$ cat src/rtl/pulses_pkg.sv
// Shared constants for the pulse-sequence parameter path: frame layout, reset defaults
// (also used by the pulse generator) and the state encodings of the loader.
package pulses_pkg;

  localparam logic [7:0] HEADER            = 8'hA5;
  localparam int         FRAME_PAYLOAD_LEN = 9;

  localparam int FLG_PU = 0;
  localparam int FLG_CP = 1;
  localparam int FLG_BL = 2;

  localparam logic [7:0]  DEF_PER   = 8'd1;
  localparam logic [15:0] DEF_P1WID = 16'd30;
  localparam logic [15:0] DEF_DEL   = 16'd200;
  localparam logic [15:0] DEF_P2WID = 16'd30;
  localparam logic [7:0]  DEF_P_BL  = 8'd50;
  localparam logic        DEF_PU    = 1'b1;
  localparam logic        DEF_CP    = 1'b1;
  localparam logic        DEF_BL    = 1'b1;

  typedef enum logic [1:0] {HUNT, PAYLOAD, CHECK} parser_state_t;

  typedef enum logic [1:0] {RX_IDLE, RX_START, RX_DATA, RX_STOP} rx_state_t;

endpackage

$ cat src/rtl/uart_rx_byte.sv
// 8N1 UART byte receiver: 2-flop synchronizer, mid-bit sampling, and a one-cycle
// byte_valid or byte_err strobe at the stop bit.
module uart_rx_byte
  import pulses_pkg::*;
#(
  parameter int CLKS_PER_BIT = 1745
) (
  input  logic       clk_pll,
  input  logic       reset,
  input  logic       rx,
  output logic [7:0] data,
  output logic       byte_valid,
  output logic       byte_err
);

  localparam int            CW        = $clog2(CLKS_PER_BIT);
  localparam logic [CW-1:0] HALF_LAST = CW'(CLKS_PER_BIT / 2 - 1);
  localparam logic [CW-1:0] FULL_LAST = CW'(CLKS_PER_BIT - 1);

  logic          rx_meta, rx_sync;
  rx_state_t     state, state_n;
  logic [CW-1:0] cnt, cnt_n;
  logic [2:0]    bit_idx, bit_idx_n;
  logic [7:0]    shreg, shreg_n;
  logic          valid_n, err_n;

  assign data = shreg;

  always_ff @(posedge clk_pll) begin
    if (!reset) begin
      rx_meta    <= 1'b1;
      rx_sync    <= 1'b1;
      state      <= RX_IDLE;
      cnt        <= '0;
      bit_idx    <= '0;
      shreg      <= '0;
      byte_valid <= 1'b0;
      byte_err   <= 1'b0;
    end else begin
      rx_meta    <= rx;
      rx_sync    <= rx_meta;
      state      <= state_n;
      cnt        <= cnt_n;
      bit_idx    <= bit_idx_n;
      shreg      <= shreg_n;
      byte_valid <= valid_n;
      byte_err   <= err_n;
    end
  end

  // The start bit is re-checked at its midpoint so later samples land mid-bit
  always_comb begin
    state_n   = state;
    cnt_n     = cnt;
    bit_idx_n = bit_idx;
    shreg_n   = shreg;
    valid_n   = 1'b0;
    err_n     = 1'b0;
    case (state)
      RX_IDLE: begin
        cnt_n = '0;
        if (!rx_sync) state_n = RX_START;
      end
      RX_START: begin
        if (cnt == HALF_LAST) begin
          cnt_n     = '0;
          bit_idx_n = '0;
          state_n   = rx_sync ? RX_IDLE : RX_DATA;
        end else begin
          cnt_n = cnt + 1'b1;
        end
      end
      RX_DATA: begin
        if (cnt == FULL_LAST) begin
          cnt_n   = '0;
          shreg_n = {rx_sync, shreg[7:1]};
          if (bit_idx == 3'd7) state_n = RX_STOP;
          else bit_idx_n = bit_idx + 1'b1;
        end else begin
          cnt_n = cnt + 1'b1;
        end
      end
      RX_STOP: begin
        if (cnt == FULL_LAST) begin
          cnt_n   = '0;
          valid_n = rx_sync;
          err_n   = !rx_sync;
          state_n = RX_IDLE;
        end else begin
          cnt_n = cnt + 1'b1;
        end
      end
      default: state_n = RX_IDLE;
    endcase
  end

endmodule

$ cat src/rtl/uart_param_loader.sv
// Receives checksummed 11-byte parameter frames over UART and presents them as stable
// registers to the pulse generator, with a one-cycle load strobe per accepted frame.
module uart_param_loader #(
  parameter int         CLKS_PER_BIT = 1745,
  parameter int         BYTE_TIMEOUT = 34900,
  parameter logic [7:0] HEADER       = pulses_pkg::HEADER
) (
  input  logic        clk_pll,
  input  logic        reset,
  input  logic        uart_rx,
  output logic [7:0]  per,
  output logic [15:0] p1wid,
  output logic [15:0] del,
  output logic [15:0] p2wid,
  output logic [7:0]  p_bl,
  output logic        pu,
  output logic        cp,
  output logic        bl,
  output logic        load,
  output logic        frame_err
);

  import pulses_pkg::*;

  localparam int            TW       = $clog2(BYTE_TIMEOUT + 1);
  localparam logic [3:0]    LAST_IDX = 4'(FRAME_PAYLOAD_LEN - 1);
  localparam logic [TW-1:0] TMO_VAL  = TW'(BYTE_TIMEOUT);

  logic [7:0]    byte_data;
  logic          byte_valid, byte_err;

  parser_state_t state, state_n;
  logic [3:0]    idx;
  logic [7:0]    chk;
  logic [TW-1:0] idle_cnt;
  logic [7:0]    shadow [0:7];
  logic [2:0]    flg_sh;
  logic          start, take, commit, abort, timeout;

  uart_rx_byte #(.CLKS_PER_BIT(CLKS_PER_BIT)) u_rx (
    .clk_pll    (clk_pll),
    .reset      (reset),
    .rx         (uart_rx),
    .data       (byte_data),
    .byte_valid (byte_valid),
    .byte_err   (byte_err)
  );

  always_ff @(posedge clk_pll) begin
    if (!reset) state <= HUNT;
    else        state <= state_n;
  end

  // A header value inside the payload is plain data; only HUNT looks for it
  always_comb begin
    state_n = state;
    start   = 1'b0;
    take    = 1'b0;
    commit  = 1'b0;
    abort   = 1'b0;
    timeout = (idle_cnt == TMO_VAL);
    case (state)
      HUNT: begin
        if (byte_valid && byte_data == HEADER) begin
          start   = 1'b1;
          state_n = PAYLOAD;
        end
      end
      PAYLOAD: begin
        if (byte_err || timeout) begin
          abort   = 1'b1;
          state_n = HUNT;
        end else if (byte_valid) begin
          take = 1'b1;
          if (idx == LAST_IDX) state_n = CHECK;
        end
      end
      CHECK: begin
        if (byte_err || timeout) begin
          abort   = 1'b1;
          state_n = HUNT;
        end else if (byte_valid) begin
          state_n = HUNT;
          if (byte_data == chk) commit = 1'b1;
          else                  abort  = 1'b1;
        end
      end
      default: state_n = HUNT;
    endcase
  end

  // Outputs and load register on the same edge, so values are settled while load is high
  always_ff @(posedge clk_pll) begin
    if (!reset) begin
      idx       <= '0;
      chk       <= '0;
      idle_cnt  <= '0;
      flg_sh    <= '0;
      for (int i = 0; i < 8; i++) shadow[i] <= '0;
      per       <= DEF_PER;
      p1wid     <= DEF_P1WID;
      del       <= DEF_DEL;
      p2wid     <= DEF_P2WID;
      p_bl      <= DEF_P_BL;
      pu        <= DEF_PU;
      cp        <= DEF_CP;
      bl        <= DEF_BL;
      load      <= 1'b0;
      frame_err <= 1'b0;
    end else begin
      load      <= commit;
      frame_err <= abort;

      if (state == HUNT || byte_valid) idle_cnt <= '0;
      else if (!timeout)               idle_cnt <= idle_cnt + 1'b1;

      if (start) begin
        idx <= '0;
        chk <= '0;
      end else if (take) begin
        if (idx == LAST_IDX)
          flg_sh <= {byte_data[FLG_BL], byte_data[FLG_CP], byte_data[FLG_PU]};
        else
          shadow[idx[2:0]] <= byte_data;
        chk <= chk ^ byte_data;
        idx <= idx + 1'b1;
      end

      if (commit) begin
        per   <= shadow[0];
        p1wid <= {shadow[1], shadow[2]};
        del   <= {shadow[3], shadow[4]};
        p2wid <= {shadow[5], shadow[6]};
        p_bl  <= shadow[7];
        pu    <= flg_sh[0];
        cp    <= flg_sh[1];
        bl    <= flg_sh[2];
      end
    end
  end

endmodule

$ cat config.mk
export PLATFORM = ihp-sg13g2
export DESIGN_NAME = uart_param_loader
export DESIGN_NICKNAME = d
export VERILOG_FILES = /design/src/rtl/pulses_pkg.sv /design/src/rtl/uart_rx_byte.sv /design/src/rtl/uart_param_loader.sv
export SDC_FILE = /design/constraint.sdc
export NUM_CORES = 1
export LEC_CHECK = 0
export BUFFER_PORTS_ARGS = -buffer_cell sg13g2_buf_2
export CORE_MARGIN = 22
export CORE_UTILIZATION = 42
export DETAILED_ROUTE_END_ITERATION = 6
export GPL_TIMING_DRIVEN = 0
export PLACE_DENSITY = 0.58
export SETUP_SLACK_MARGIN = 0.15
export SYNTH_ARGS = -nofsm -noshare
export SYNTH_HDL_FRONTEND = slang
export SYNTH_SLANG_ARGS = --single-unit
$ cat constraint.sdc
create_clock -name clk_pll -period 1.7 [get_ports clk_pll]
set_input_delay 0.34 -clock clk_pll [delete_from_list [all_inputs] [get_ports clk_pll]]
set_output_delay 0.34 -clock clk_pll [all_outputs]
set_load 0.05 [all_outputs]
Word-level counts from Yosys, hierarchy flattened
Memories as Yosys holds them, arrays and structs flattened. A register that Yosys moved wholly into a read port is not among the register bits.
Cells that the tools add are included.
Widths: inputs -> output; s select.
{ "classes": {"addsub": 4, "eq_ne": 22, "mux": 44, "n_bitwise": 3, "reduce_logical": 25} }
{ "op_table": {"columns": ["cell", "n"], "rows": [
  ["$pmux 11 s3", 1],
  ["$mux 2", 12],
  ["$mux 11", 2],
  ["$mux 1", 20],
  ["$add 16x1->16 const B", 1],
  ["$eq 16x16->1 const B", 1],
  ["$mux 3", 4],
  ["$add 11x1->11 const B", 1],
  ["$eq 11x10->1 const B", 1],
  ["$eq 11x11->1 const B", 1],
  ["$logic_not 1->1", 9],
  ["$eq 8x8->1", 1],
  ["$eq 8x8->1 const B", 1],
  ["$mux 8", 1],
  ["$ne 2x1->1 const B", 4],
  ["$pmux 2 s4", 1],
  ["$reduce_and 4->1", 2],
  ["$reduce_or 8->1", 1],
  ["$xor 8x8->8", 1],
  ["$eq 2x2->1 const B", 3],
  ["$ne 2x2->1 const B", 3],
  ["$ne 3x2->1 const B", 2],
  ["$pmux 2 s3", 1],
  ["$pmux 3 s2", 1],
  ["16 further kinds", 23]
]} }
{ "totals": {"ff_bits": 66, "mem_bits_rw": 64, "input_bits": 3, "word_cells": 117, "memories": 1} }
{ "mem_list": {"columns": ["memory", "depth", "word_bits", "rd", "rd_clocked_by_memory_dff", "write_ports", "line_no", "text"], "rows": [
  ["shadow", 8, 8, 8, 8, 8, "uart_param_loader.sv:36", "logic [7:0] shadow [0:7];"]
]} }

Depth between registers and ports, before layout
Gate-level depths: netlist (run 1).
{ "depth": {"word_depth": 10, "ltp_mapped": 10, "mapped_depth_nobuf": 5} }

By module
From an unflattened synthesis (run 1), not the netlist that was laid out.
{ "hier_totals": {"cells_unflattened": 817, "area_unflattened_um2": 17028.1} }
{ "modules_own_cells": {"columns": ["module", "n_inst", "cells_per_inst", "area_per_inst_um2", "seq_area_each_um2"], "rows": [
  ["uart_param_loader", 1, 681, 14504.3, 8132.1],
  ["uart_rx_byte", 1, 136, 2523.8, 1371.7]
]} }

Least setup slack after synthesis (run 1)
OpenSTA, ideal clock, no wires.
{ "synth_path": {"path_type": "flip-flop to flip-flop", "startpoint": "register idle_cnt[7]", "endpoint": "register per[0] (read register of shadow)", "setup_ps": 118, "t_arrival_ps": 1378, "slack_ps": 204, "stages_incl_launch_ff": 11, "synth_period_minus_slack_ps": 1496, "cell_sequence": "dfrbpq_1 buf_16 or4_1 nor4_2 a21oi_2 buf_8 and4_2 buf_8 buf_16 buf_16 mux2_1"} }
{ "synth_between": {"elab_chain_cells": 4} }
{ "synth_lines": {"columns": ["item", "line_no", "text"], "rows": [
  ["start, declared", "uart_param_loader.sv:35", "logic [TW-1:0] idle_cnt;"],
  ["start signal, assigned", "uart_param_loader.sv:115", "else if (!timeout) idle_cnt <= idle_cnt + 1'b1;"],
  ["$eq 16x16->1", "uart_param_loader.sv:61", "timeout = (idle_cnt == TMO_VAL);"],
  ["$logic_or 1x1->1", "uart_param_loader.sv:79", "if (byte_err || timeout) begin"],
  ["$mux 1", "uart_param_loader.sv:79", null],
  ["$mux 1", "uart_param_loader.sv:62", "case (state)"],
  ["end, declared", "uart_param_loader.sv:11", "output logic [7:0] per,"]
]} }
No other way between the ends.
A chain may end at the register's enable or synchronous reset.

Worst setup path in the final report (run 1)
{ "layout_path": {"startpoint": "register idle_cnt[7]", "endpoint": "register per[4] (read register of shadow)"} }
Same word-level chain as after synthesis.

==> out/results.txt, run 1 <==
The run gives 0.0172 V as the maximum ir drop on the vdd rail. The run finished, with violations left. Chip width: 245 um. Number of ports placed on the die boundary: 72. After detailed routing, the total wire length is 33700 um.

After synthesis, the cell types taking the most area are sg13g2_dfrbpq_1 (56%), sg13g2_mux2_1 (12%), sg13g2_and2_1 (6.2%), sg13g2_nand2b_1 (2.8%), sg13g2_buf_1 (2.0%). The worst register-to-register path begins at idle_cnt[7]. In this run the worst path has a maximum fanout of 8. The fraction of layout instances using a drive strength above 1 was 16.6%; the per-instance average area after synthesis was 19.9 um2.

The TritonCTS buffer count is 49. The destination of the worst register-to-register timing path was per[4]. Summing all non-filler instances in the final layout gives an area of 22000 um2. The tools report the peak clock frequency supported by timing as 0.584 GHz.

Count of distinct cell types in the synthesized netlist: 36. Total via count after detailed routing: 6794. Worst-case clock skew: 0.00994 ns. The number of antenna violations at the first check in global routing was 0; the area enclosed by the die boundary was 60200 um2. For the number of clock sinks, the log shows 194. After detailed routing, the wire length on Metal2 is 18400 um. The tools report the end of the worst hold path as u_rx.rx_meta. After clock tree synthesis, the flow added hold-fix buffers numbering 0. The remaining design rule violation count was 0; the number of well taps was 0.

The top-area cell type share of the netlist area works out to 55.8%. Measured against its own limit, the worst slew margin works out to 87.4%. Of all cell types, the one taking the most synthesized area is sg13g2_dfrbpq_1.

The synthesized flop and latch total works out to 194. The flip-flop cell with the highest count after synthesis is sg13g2_dfrbpq_1. Once the floorplan was initialized, standard cells occupied 42.3% of the core.

The global placement routability congestion came out at 0.503. The highest layer touched by signal routing is Metal5. For this block, the initial DRC count from the detailed router was 317. The placement-stage cell area is 19400 um2, and the overall global routing resource usage is 7.40%.

The routed design uses 723 um of Metal4 wire. The tools report the max-cap violation count as 0. The worst hold path was traced through 2 stages. The net count of the finished layout is 1247. The element type at the critical path end is a flip-flop. The max-fanout violation count was 1; the minimum hold slack was 0.125 ns. From synthesis to final layout, the design area changed by 29.2%. Setup repair after global routing could not meet its margin everywhere. The run gives 5 as the length of the first detailed-routing pass in iterations. The library cells used most frequently in the layout, excluding fill and tap cells, are sg13g2_tiehi (194), sg13g2_dfrbpq_1 (193), sg13g2_and2_1 (116), sg13g2_mux2_1 (115), sg13g2_buf_2 (89). The run gives 21 as the number of setup violations in the final report. At the worst endpoint, the required time is 1.95 ns. The maximum number of buffers from clock root to sink was 3; the final cycle utilization of the critical path was 101%. For the number of global-route vias before repair, the log shows 7116.

The cell count after synthesis came out at 854. The tools report the cell at the root of the clock tree as sg13g2_buf_8. Using the TritonRoute via totals, the vias-per-cell ratio works out to 5.46. The count of buffers added on input and output ports is 70. The data arrival time of the worst path is 1.96 ns, and the leakage dissipation is 1300 nW. In this run the worst setup path begins at idle_cnt[7]. The run gives 0.38 ns as the latest clock arrival within the worst-skew pair. The mapped netlist covers 17000 um2. The HPWL after detailed placement is 24900 um. The slew of the pin with the lowest slew margin works out to 0.317 ns.

The first global-routing pass estimated 51000 um of wire. Entering global routing, the biggest net connects 17 pins. Remaining antenna violation count after routing: 0.

CTS built an H-tree with a depth of 5. STA classifies the critical path startpoint as a flip-flop. After floorplanning, the core was sized to cover 40300 um2. The count of warnings emitted by yosys was 1; the routed length per placed instance was 27.1 um. The tools report the smallest setup slack after layout as -0.0115 ns. The die height is 245 um, and the standard-cell row count is 53. Length in cells of the worst reg-to-reg path: 15. The startpoint identified for the worst hold timing path is uart_rx.

The count of antenna diodes in the layout is 0, and the setup slack on the worst flop-to-flop path is -0.01 ns. The most common cell after layout, fill and taps aside is sg13g2_tiehi. The setup path with the least slack is of type flip-flop to flip-flop. The checks that failed: fanout limit, setup timing. The class of the most critical hold timing path was primary input to flip-flop.

Clock-pin slew was measured on the worst setup and hold paths at 0.03 ns. The tools report the max-slew violation total from the final report as 0. The logs give 0 for the number of failing hold endpoints at the final stage and 14600 um for the sum of Metal3 wire segment lengths after detailed routing. Summed over all layers, the global routing overflow is 0. After synthesis, flip-flops and latches occupy 55.8% of the total area. The total power per unit cell area works out to 476 nW/um2.

TritonCTS built the clock tree. The shortest clock period the worst path allows after layout was 1.71 ns.
==> flip-flops by register name, summed over array words and instances, names as in the netlist, 2 cells and up <==
name          count
state             2
per               8
idle_cnt         16
u_rx.data         8
p_bl              8
idx               4
chk               8
del              16
p2wid            16
u_rx.bit_idx      3
flg_sh            3
u_rx.cnt         11
u_rx.state        2
p1wid            16
shadow           64
==> per-stage QoR <==
stage	util [%]	cells	setup TNS [ns]	power, mW	worst slack [ns]
finish	54.6	1244	-0.0917	10.5	-0.0115
global route	54.6	1244	-4.41	10.7	-0.0835
CTS	54.2	1239	-0.783	10.5	-0.0473
detailed placement	48.2	1168	-65.72	6.32	-0.949
global placement	47.3	1117	-0.703	6.30	-0.0372
floorplan	-	1047	0	6.26	0.204
==> worst max-delay path: stages (launching register included) <==
cell	delay, ns
sg13g2_dfrbpq_2	0.19
sg13g2_buf_16	0.08
sg13g2_buf_16	0.07
sg13g2_or4_1	0.20
sg13g2_nor4_2	0.09
sg13g2_buf_2	0.12
sg13g2_a21oi_2	0.07
sg13g2_buf_8	0.10
sg13g2_buf_16	0.07
sg13g2_and4_2	0.10
sg13g2_buf_8	0.08
sg13g2_buf_16	0.07
sg13g2_buf_16	0.07
sg13g2_buf_16	0.07
sg13g2_buf_16	0.07
sg13g2_mux2_1	0.13
==> where the power goes <==
part	switching (mW)	total (mW)	internal, mW
combinational	0.124	0.150	0.0256
clock	1.41	4.21	2.80
sequential	0.00140	6.12	6.12
total	1.53	10.5	8.94
==> per-layer routing <==
| layer | vias to the layer above | GRT usage (%) |
|---|---|---|
| Metal1 | 3640 | - |
| Metal2 | 3038 | 18.7 |
| Metal3 | 113 | 11.6 |
| Metal4 | 3 | 0.00718 |
| Metal5 | - | 0 |
==> logic make-up (layout without fill, tap and decap cells) <==
logic type      after synthesis  in the layout  synth area share (%)
flops                       194            194                  55.8
buf+inv                      93            290                  5.43
other cells                   1            194                0.0426
xor+xnor                     33             33                  2.81
compound gates               75             75                  4.22
simple gates                334            334                  18.4
mux                         124            124                  13.3
==> Yosys cell counts (13+ instances only) <==
cell type,instances
sg13g2_nor2_1,41
sg13g2_o21ai_1,27
sg13g2_and2_1,116
sg13g2_dfrbpq_1,194
sg13g2_inv_1,20
sg13g2_nor3_1,13
sg13g2_xor2_1,23
sg13g2_nand2b_1,53
sg13g2_buf_1,48
sg13g2_mux2_1,115
sg13g2_nand2_1,26
sg13g2_nand4_1,23
sg13g2_nand3_1,15
sg13g2_a21oi_1,38
==> worst max-delay path by stage <==
stage / end / slack, ns / cells past startpoint
floorplan: per[0] / 0.20 / 10
detailed placement: p2wid[14] / -0.95 / 13
global placement: per[4] / -0.04 / 10
global route: p1wid[11] / -0.08 / 15
CTS: per[4] / -0.05 / 15
finish: per[4] / -0.01 / 15
==> area by class of cell <==
cell class,instances,area (um2)
Multi-Input combinational cell,566,6620
Clock inverter,2,10.9
Sequential cell,194,9510
Timing Repair Buffer,146,1880
Clock buffer,49,1500
Fill cell,2169,18300
Tie cell,194,1410
Inverter,20,109
Buffer,73,967
==> what timing repair did <==
item / 4_1_cts / 5_1_grt
gates resized for setup: 93 / 20
setup buffers: 20 / 5
pin swaps: 7 / 2
endpoints found under the setup margin: 157 / 157
No activity file was read; power rests on OpenSTA's default activity.
==> inputs of run 2 (changes only) <==
--- a/config.mk
+++ b/config.mk
@@ -7,10 +7,10 @@
 export LEC_CHECK = 0
 export BUFFER_PORTS_ARGS = -buffer_cell sg13g2_buf_2
 export CORE_MARGIN = 22
-export CORE_UTILIZATION = 42
+export CORE_UTILIZATION = 57
 export DETAILED_ROUTE_END_ITERATION = 6
 export GPL_TIMING_DRIVEN = 0
-export PLACE_DENSITY = 0.58
+export PLACE_DENSITY = 0.76
 export SETUP_SLACK_MARGIN = 0.15
 export SYNTH_ARGS = -nofsm -noshare
 export SYNTH_HDL_FRONTEND = slang
==> run 2 against run 1 <==
Against the previous run:
- the flow still finishes with violations (fanout limit, setup timing)
- count of clock-buffer cells in the layout stayed put
- clock skew is 0.0027 ns lower
- die area is 22% lower
- cell count is 1.4% higher
- wire length is 7.1% higher
- core utilization is 22 points higher
- total power hardly changed
- sequential cell count stayed put
- critical path type unchanged
- critical endpoint is now pu
- largest power group unchanged
- highest routed layer unchanged
==> out/results.txt, run 2 (synthesis results as in run 1) <==
The tools report the number of antenna violations at the first check in global routing as 0 (unchanged). The die height works out to 217 um (was 245 um). The layout overhead on the synthesized area was 32.0% (was 29.2%). Max-slew violation total from the final report: 0 (unchanged).

Cell at the root of the clock tree: sg13g2_buf_8 (unchanged). The share of total power in the clock network is 40.1% (was 40.2%). The flip-flop count of the largest register after layout is 64 (unchanged).

The run gives 47000 um2 (was 60200 um2) as the area enclosed by the die boundary. The logs give 0 (unchanged) for the count of antenna diodes in the layout and -0.00849 ns (was -0.0115 ns) for the smallest setup slack after layout. The worst-case clock skew was 0.00727 ns (was 0.00994 ns); the standard-cell row count was 45 (was 53). The kind of start point of the critical path is a flip-flop (unchanged). The total power consumption of the routed design was 10.5 mW (about the same). The number of buffers inserted by hold repair at cts is 0 (unchanged). The final cycle utilization of the critical path was 100% (was 101%). The overall global routing resource usage came out at 9.83% (was 7.40%).

The register containing the most flip-flops in the final layout is shadow (unchanged). The routed via count divided by cell count is 5.78 (was 5.46). The internal power consumption is 8.94 mW (about the same). Element type at the critical path end: a flip-flop (unchanged). The total detailed-routing wirelength is 36100 um (was 33700 um), and the global placement routability congestion is 0.513 (was 0.503). Setup repair after global routing could not meet its margin everywhere.

The maximum number of buffers from clock root to sink is 3 (unchanged), and the number of buffer cells added on primary ports is 70 (unchanged). The area of the core is 29300 um2 (was 40300 um2). The leakage dissipation is 615 nW (was 1300 nW). The routed length per placed instance was 28.6 um (was 27.1 um).

Violations in the final reports: fanout limit, setup timing (unchanged). The critical-path maximum fanout was 8 (unchanged). The TritonCTS buffer count came out at 49 (unchanged). The maximum ir drop on the vdd rail is 0.0112 V (was 0.0172 V).

The slew of the pin with the lowest slew margin is 0.322 ns (was 0.317 ns), and the total via count after detailed routing is 7296 (was 6794). Data arrival time of the worst path: 1.97 ns (was 1.96 ns). The utilization after layout was 76.7% (was 54.6%); the switching share of power was 14.6% (about the same). The logs give 0 (unchanged) for the total congestion overflow after global routing and 87.2% (was 87.4%) for the remaining max-slew budget at the tightest pin. The peak clock frequency supported by timing was 0.585 GHz (was 0.584 GHz); the max-fanout violation count was 1 (unchanged). The run gives 1.5% (was 1.4%) as the fraction of power consumed by combinational cells. The number of failing hold endpoints at the final stage came out at 0 (unchanged). For the length of the first detailed-routing pass in iterations, the log shows 5 (unchanged).

The tools report the number of global-route vias before repair as 7300 (was 7116). Initial core utilization: 58.1% (was 42.3%). For the number of setup violations in the final report, the log shows 16 (was 21). The chip width was 217 um (was 245 um); the number of ports placed on the die boundary was 72 (unchanged). The largest net degree at the start of global routing is 17 (unchanged), and the fraction of layout instances using a drive strength above 1 is 18.0% (was 16.6%). The run gives 1265 (was 1247) as the final net count.

The clock-pin slew reported for the worst setup and hold paths after clock tree synthesis was 0.03 ns (about the same). The power spent charging and discharging nets is 1.53 mW (about the same), and the number of well taps is 0 (unchanged). The kind of critical path was flip-flop to flip-flop (unchanged). Class of the most critical hold timing path: primary input to flip-flop (unchanged).

The shortest clock period the worst path allows after layout is 1.71 ns (about the same). The flow ran to the end, but the final reports show violations. The logs give 24100 um (was 24900 um) for the detailed placement HPWL and 0 (unchanged) for the max-cap violation count.

Commonest cells after routing, fill and taps aside: sg13g2_tiehi (194), sg13g2_dfrbpq_1 (193), sg13g2_and2_1 (116), sg13g2_mux2_1 (115), sg13g2_buf_2 (93) (was sg13g2_tiehi (194), sg13g2_dfrbpq_1 (193), sg13g2_and2_1 (116), sg13g2_mux2_1 (115), sg13g2_buf_2 (89)). The remaining design rule violation count was 0 (unchanged); the remaining antenna violation count after routing was 0 (unchanged). The H-tree depth reported by CTS was 5 (unchanged). The first-iteration detailed-routing DRC count was 475 (was 317).

Total power per unit cell area: 466 nW/um2 (was 476 nW/um2). The global-route wire length before repair is 53000 um (was 51000 um), and the required time of the critical path is 1.96 ns (was 1.95 ns). TritonCTS built the clock tree. The run gives 0.38 ns (about the same) as the latest clock arrival within the worst-skew pair. The most common cell after layout, fill and taps aside was sg13g2_tiehi (unchanged).

Number of clock sinks: 194 (unchanged). The proportion of power drawn by flip-flops and latches was 58.4% (about the same); the number of fill cells was 1167 (was 2169).
## run 2: changes by cell type in the layout (fill, tap and decap cells not counted), sizes merged
cell and delta:
buf +18
## run 2: metal layers
metal,share of wire (%),routed length (um),up-vias,track usage (%)
Metal5,0.055,20,-,0
Metal4,6.1,2210,4,0.683
Metal3,40,14500,307,14.2
Metal2,53,19300,3314,25.8
Metal1,-,-,3671,-
## run 2: repair_timing
action                     4_1_cts  5_1_grt
resized for setup               92       53
setup buffers                   26       17
setup endpoints to repair      157      158
pin swaps                        7       19
## run 2: final cells by class
class,count,area (um2),area share [%]
Sequential cell,194,9510,42.3
Multi-Input combinational cell,566,6700,29.8
Timing Repair Buffer,164,2180,9.68
Clock buffer,49,1500,6.69
Tie cell,194,1410,6.26
Buffer,73,1060,4.73
Inverter,20,109,0.484
Clock inverter,2,10.9,0.0484
## run 2: worst paths after layout
check | startpoint | end | slack, ns | cells past startpoint
worst min-delay path | uart_rx | u_rx.rx_meta | 0.13 | 2
worst max-delay path | idle_cnt[7] | pu | -0.008 | 14
worst max register to register | idle_cnt[7] | pu | -0.008 | 14
worst min register to register | u_rx.rx_meta | u_rx.rx_sync | 0.26 | 1
## run 2: worst max-delay path, cell delays in order, from the launching register on
cell,delay (ns)
sg13g2_dfrbpq_2,0.19
sg13g2_buf_16,0.08
sg13g2_buf_16,0.07
sg13g2_or4_1,0.20
sg13g2_nor4_2,0.09
sg13g2_buf_2,0.13
sg13g2_a21oi_2,0.07
sg13g2_buf_8,0.10
sg13g2_buf_16,0.07
sg13g2_and4_2,0.10
sg13g2_buf_8,0.08
sg13g2_buf_1,0.11
sg13g2_buf_16,0.10
sg13g2_buf_16,0.08
sg13g2_mux2_1,0.13
## run 2: per-stage QoR
step                instances  area [um2]  hold WS, ns  setup slack (ns)  TNS (ns)
detailed placement       1168       19400        0.259            -0.932    -61.78
finish                   1262       22500        0.129          -0.00849   -0.0774
floorplan                1047       18400        0.250             0.204         0
global route             1262       22500        0.110           -0.0572     -1.45
CTS                      1245       22000        0.119           -0.0240    -0.203
global placement         1117       19100        0.255          -0.00622  -0.00622
## run 2: power groups by stage
stage | logic [mW] | registers, mW | clock network (mW)
after floorplan | 0.0911 | 6.17 | 0
after global placement | 0.120 | 6.17 | 0
after detailed placement | 0.137 | 6.17 | 0
after CTS | 0.138 | 6.12 | 4.21
after global routing | 0.175 | 6.12 | 4.42
final | 0.155 | 6.12 | 4.20
==> inputs of run 3 (changes only) <==
--- a/config.mk
+++ b/config.mk
@@ -7,10 +7,10 @@
 export LEC_CHECK = 0
 export BUFFER_PORTS_ARGS = -buffer_cell sg13g2_buf_2
 export CORE_MARGIN = 22
-export CORE_UTILIZATION = 57
+export CORE_UTILIZATION = 31
 export DETAILED_ROUTE_END_ITERATION = 6
 export GPL_TIMING_DRIVEN = 0
-export PLACE_DENSITY = 0.76
+export PLACE_DENSITY = 0.44
 export SETUP_SLACK_MARGIN = 0.15
 export SYNTH_ARGS = -nofsm -noshare
 export SYNTH_HDL_FRONTEND = slang
==> run 3 against run 2 <==
Against the previous run:
- the run ends with fanout limit unresolved
- largest cell class unchanged
- core utilization shrank 34 points
- worst hold slack lost 0.0088 ns
- critical endpoint is now del[6]
- global-route usage shrank 3.5 points
- sequential power is essentially flat
- wire length grew 2.3%
- register-to-register slack gained 0.02 ns
- clock power grew 1%
- largest power group unchanged
- fmax grew 1.1%
- first-iteration DRC count shrank 40%
- sequential share of layout area shrank 0.79 points
- non-clock buffer count grew 6
==> out/results.txt, run 3 (synthesis results as in run 1) <==
The total power per unit cell area works out to 459 nW/um2 (was 466 nW/um2). The run gives 0.120 ns (was 0.129 ns) as the minimum hold slack. The cell area after layout is 22900 um2 (was 22500 um2). Commonest cells after routing, fill and taps aside: sg13g2_tiehi (194), sg13g2_dfrbpq_1 (193), sg13g2_and2_1 (116), sg13g2_mux2_1 (115), sg13g2_buf_2 (91) (was sg13g2_tiehi (194), sg13g2_dfrbpq_1 (193), sg13g2_and2_1 (116), sg13g2_mux2_1 (115), sg13g2_buf_2 (93)).

Setup repair after global routing could not meet its margin everywhere. For the total detailed-routing wirelength, the log shows 36900 um (was 36100 um). The remaining design rule violation count came out at 0 (unchanged). The class of the most critical hold timing path was primary input to flip-flop (unchanged).

The area of the core came out at 54000 um2 (was 29300 um2). The run gives 42.4% (was 76.7%) as the utilization after layout. The tools report the element type at the critical path end as a flip-flop (unchanged).

Number of non-filler instances in the completed layout: 1268 (was 1262). The number of ports placed on the die boundary was 72 (unchanged); the largest net degree at the start of global routing was 17 (unchanged). The run gives 6792 (was 7296) as the total via count after detailed routing.

The placement-stage cell area came out at 19400 um2 (unchanged). The count of antenna diodes in the layout was 0 (unchanged); the number of failing hold endpoints at the final stage was 0 (unchanged). The final cycle utilization of the critical path came out at 99.4% (was 100%). Kind of critical path: flip-flop to flip-flop (unchanged). Flip-flop count of the largest register after layout: 64 (unchanged). The fraction of layout instances using a drive strength above 1 was 18.4% (was 18.0%); the combined flip-flop and latch cell area was 9510 um2 (unchanged). The number of fill cells was 3236 (was 1167). Sum of Metal3 wire segment lengths after detailed routing: 17000 um (was 14500 um).

The total power consumption of the routed design is 10.5 mW (about the same). The tools report the final net count as 1271 (was 1265). Kind of start point of the critical path: a flip-flop (unchanged). The tools report the pre-CTS worst setup slack as -1.00 ns (was -0.932 ns). The required time of the critical path was 1.96 ns (about the same).

The max-fanout violation count was 1 (unchanged). The cell at the root of the clock tree is sg13g2_buf_8 (unchanged). The area occupied by multi-input gates is 6680 um2 (was 6700 um2), and the overall global routing resource usage is 6.30% (was 9.83%). The register containing the most flip-flops in the final layout was shadow (unchanged). The TritonCTS buffer count was 49 (unchanged); the maximum ir drop on the vdd rail was 0.00656 V (was 0.0112 V). The tools report the H-tree depth reported by CTS as 5 (unchanged). The most common cell after layout, fill and taps aside was sg13g2_tiehi (unchanged).

Max-slew violation total from the final report: 0 (unchanged). Number of placed cells counting well taps: 1168 (unchanged). For the number of global-route vias before repair, the log shows 7324 (was 7300). The latest clock arrival within the worst-skew pair came out at 0.38 ns (about the same). TritonCTS built the clock tree. Violations in the final reports: fanout limit (was fanout limit, setup timing).

The chip width works out to 278 um (was 217 um). Number of buffers inserted by hold repair at cts: 0 (unchanged). The run gives 19100 um (was 19300 um) as the detailed-routing wirelength on Metal2. The Metal4 routed wirelength was 858 um (was 2210 um); the global placement routability congestion was 0.472 (was 0.513). The logs give 77500 um2 (was 47000 um2) for the area enclosed by the die boundary and 2100 nW (was 615 nW) for the leakage dissipation. The initial core utilization is 31.5% (was 58.1%), and the final-layout setup total negative slack is 0 ns (was -0.0774 ns). The maximum number of buffers from clock root to sink was 3 (unchanged). The number of buffer cells added on primary ports was 70 (unchanged). The logs give 61 (was 45) for the standard-cell row count and 0 (unchanged) for the total congestion overflow after global routing. The shortest clock period the worst path allows after layout works out to 1.69 ns (was 1.71 ns). The number of well taps is 0 (unchanged). Top layer reached by signal wires: Metal4 (was Metal5).

For the length of the first detailed-routing pass in iterations, the log shows 7 (was 5). The run gives 54500 um (was 53000 um) as the global-route wire length before repair. The max-cap violation count was 0 (unchanged); the critical-path maximum fanout was 3 (was 8).

The logs give 284 (was 475) for the first-iteration detailed-routing DRC count and 0.0111 ns (was 0.00727 ns) for the worst-case clock skew. The run finished, with violations left. The clock-pin slew reported for the worst setup and hold paths after clock tree synthesis is 0.03 ns (about the same), and the number of setup violations in the final report is 0 (was 16). For the remaining antenna violation count after routing, the log shows 0 (unchanged).

The routed length per placed instance came out at 29.1 um (was 28.6 um). The die height is 278 um (was 217 um), and the slew of the pin with the lowest slew margin is 0.349 ns (was 0.322 ns). The routed via count divided by cell count came out at 5.36 (was 5.78). Layout overhead on the synthesized area: 34.5% (was 32.0%). The number of antenna violations at the first check in global routing is 0 (unchanged), and the detailed placement HPWL is 26600 um (was 24100 um). The remaining max-slew budget at the tightest pin was 86.1% (was 87.2%); the smallest setup slack after layout was 0.0104 ns (was -0.00849 ns). The number of clock sinks was 194 (unchanged); the data arrival time of the worst path was 1.95 ns (was 1.97 ns).

Peak clock frequency supported by timing: 0.592 GHz (was 0.585 GHz).
-- run 3: changes by cell type in the layout (fill, tap and decap cells not counted), moves of 3 or more --
cell	previous run	this run
sg13g2_buf_8	52	60
sg13g2_a21oi_1	31	35
sg13g2_buf_4	7	4
sg13g2_a21oi_2	9	5
sg13g2_buf_1	92	87
sg13g2_buf_16	42	50
-- run 3: final timing paths --
check / cells past startpoint / start / slack (ns) / end
worst max-delay path: 15 / idle_cnt[7] / 0.01 / del[6]
worst min-delay path: 2 / uart_rx / 0.12 / u_rx.rx_meta
worst max register to register: 15 / idle_cnt[7] / 0.01 / del[6]
worst min register to register: 1 / u_rx.rx_meta / 0.27 / u_rx.rx_sync
-- run 3: worst max-delay path, cell delays in order (launching register included) --
cell,delay [ns]
sg13g2_dfrbpq_2,0.19
sg13g2_buf_16,0.08
sg13g2_buf_16,0.07
sg13g2_or4_1,0.20
sg13g2_nor4_2,0.09
sg13g2_buf_2,0.13
sg13g2_a21oi_2,0.07
sg13g2_buf_8,0.09
sg13g2_buf_16,0.07
sg13g2_and4_2,0.10
sg13g2_buf_8,0.08
sg13g2_buf_16,0.07
sg13g2_buf_16,0.07
sg13g2_buf_16,0.07
sg13g2_buf_2,0.08
sg13g2_mux2_1,0.13
-- run 3: what timing repair did --
action                                  CTS  global route
resized for setup                        98            67
endpoints found under the setup margin  160           158
pin swaps                                 8            36
gates cloned                              0             0
setup buffers                            24            25
hold endpoints to repair                  0             0
-- run 3: power by group --
group / switching [mW] / internal (mW)
registers: 0.00160 / 6.12
logic: 0.126 / 0.0261
clock network: 1.45 / 2.80
total: 1.58 / 8.94
-- run 3: layout make-up --
cell class	count	share of cell area, %
Tie cell	194	6.15
Timing Repair Buffer	170	11.3
Buffer	73	4.80
Inverter	20	0.483
Multi-Input combinational cell	566	29.1
Sequential cell	194	41.5
Clock inverter	2	0.0475
Clock buffer	49	6.57
-- run 3: layer usage --
metal,track usage [%],up-vias
Metal5,0,-
Metal4,0.0782,0
Metal3,10.7,80
Metal2,14.8,3033
Metal1,-,3679
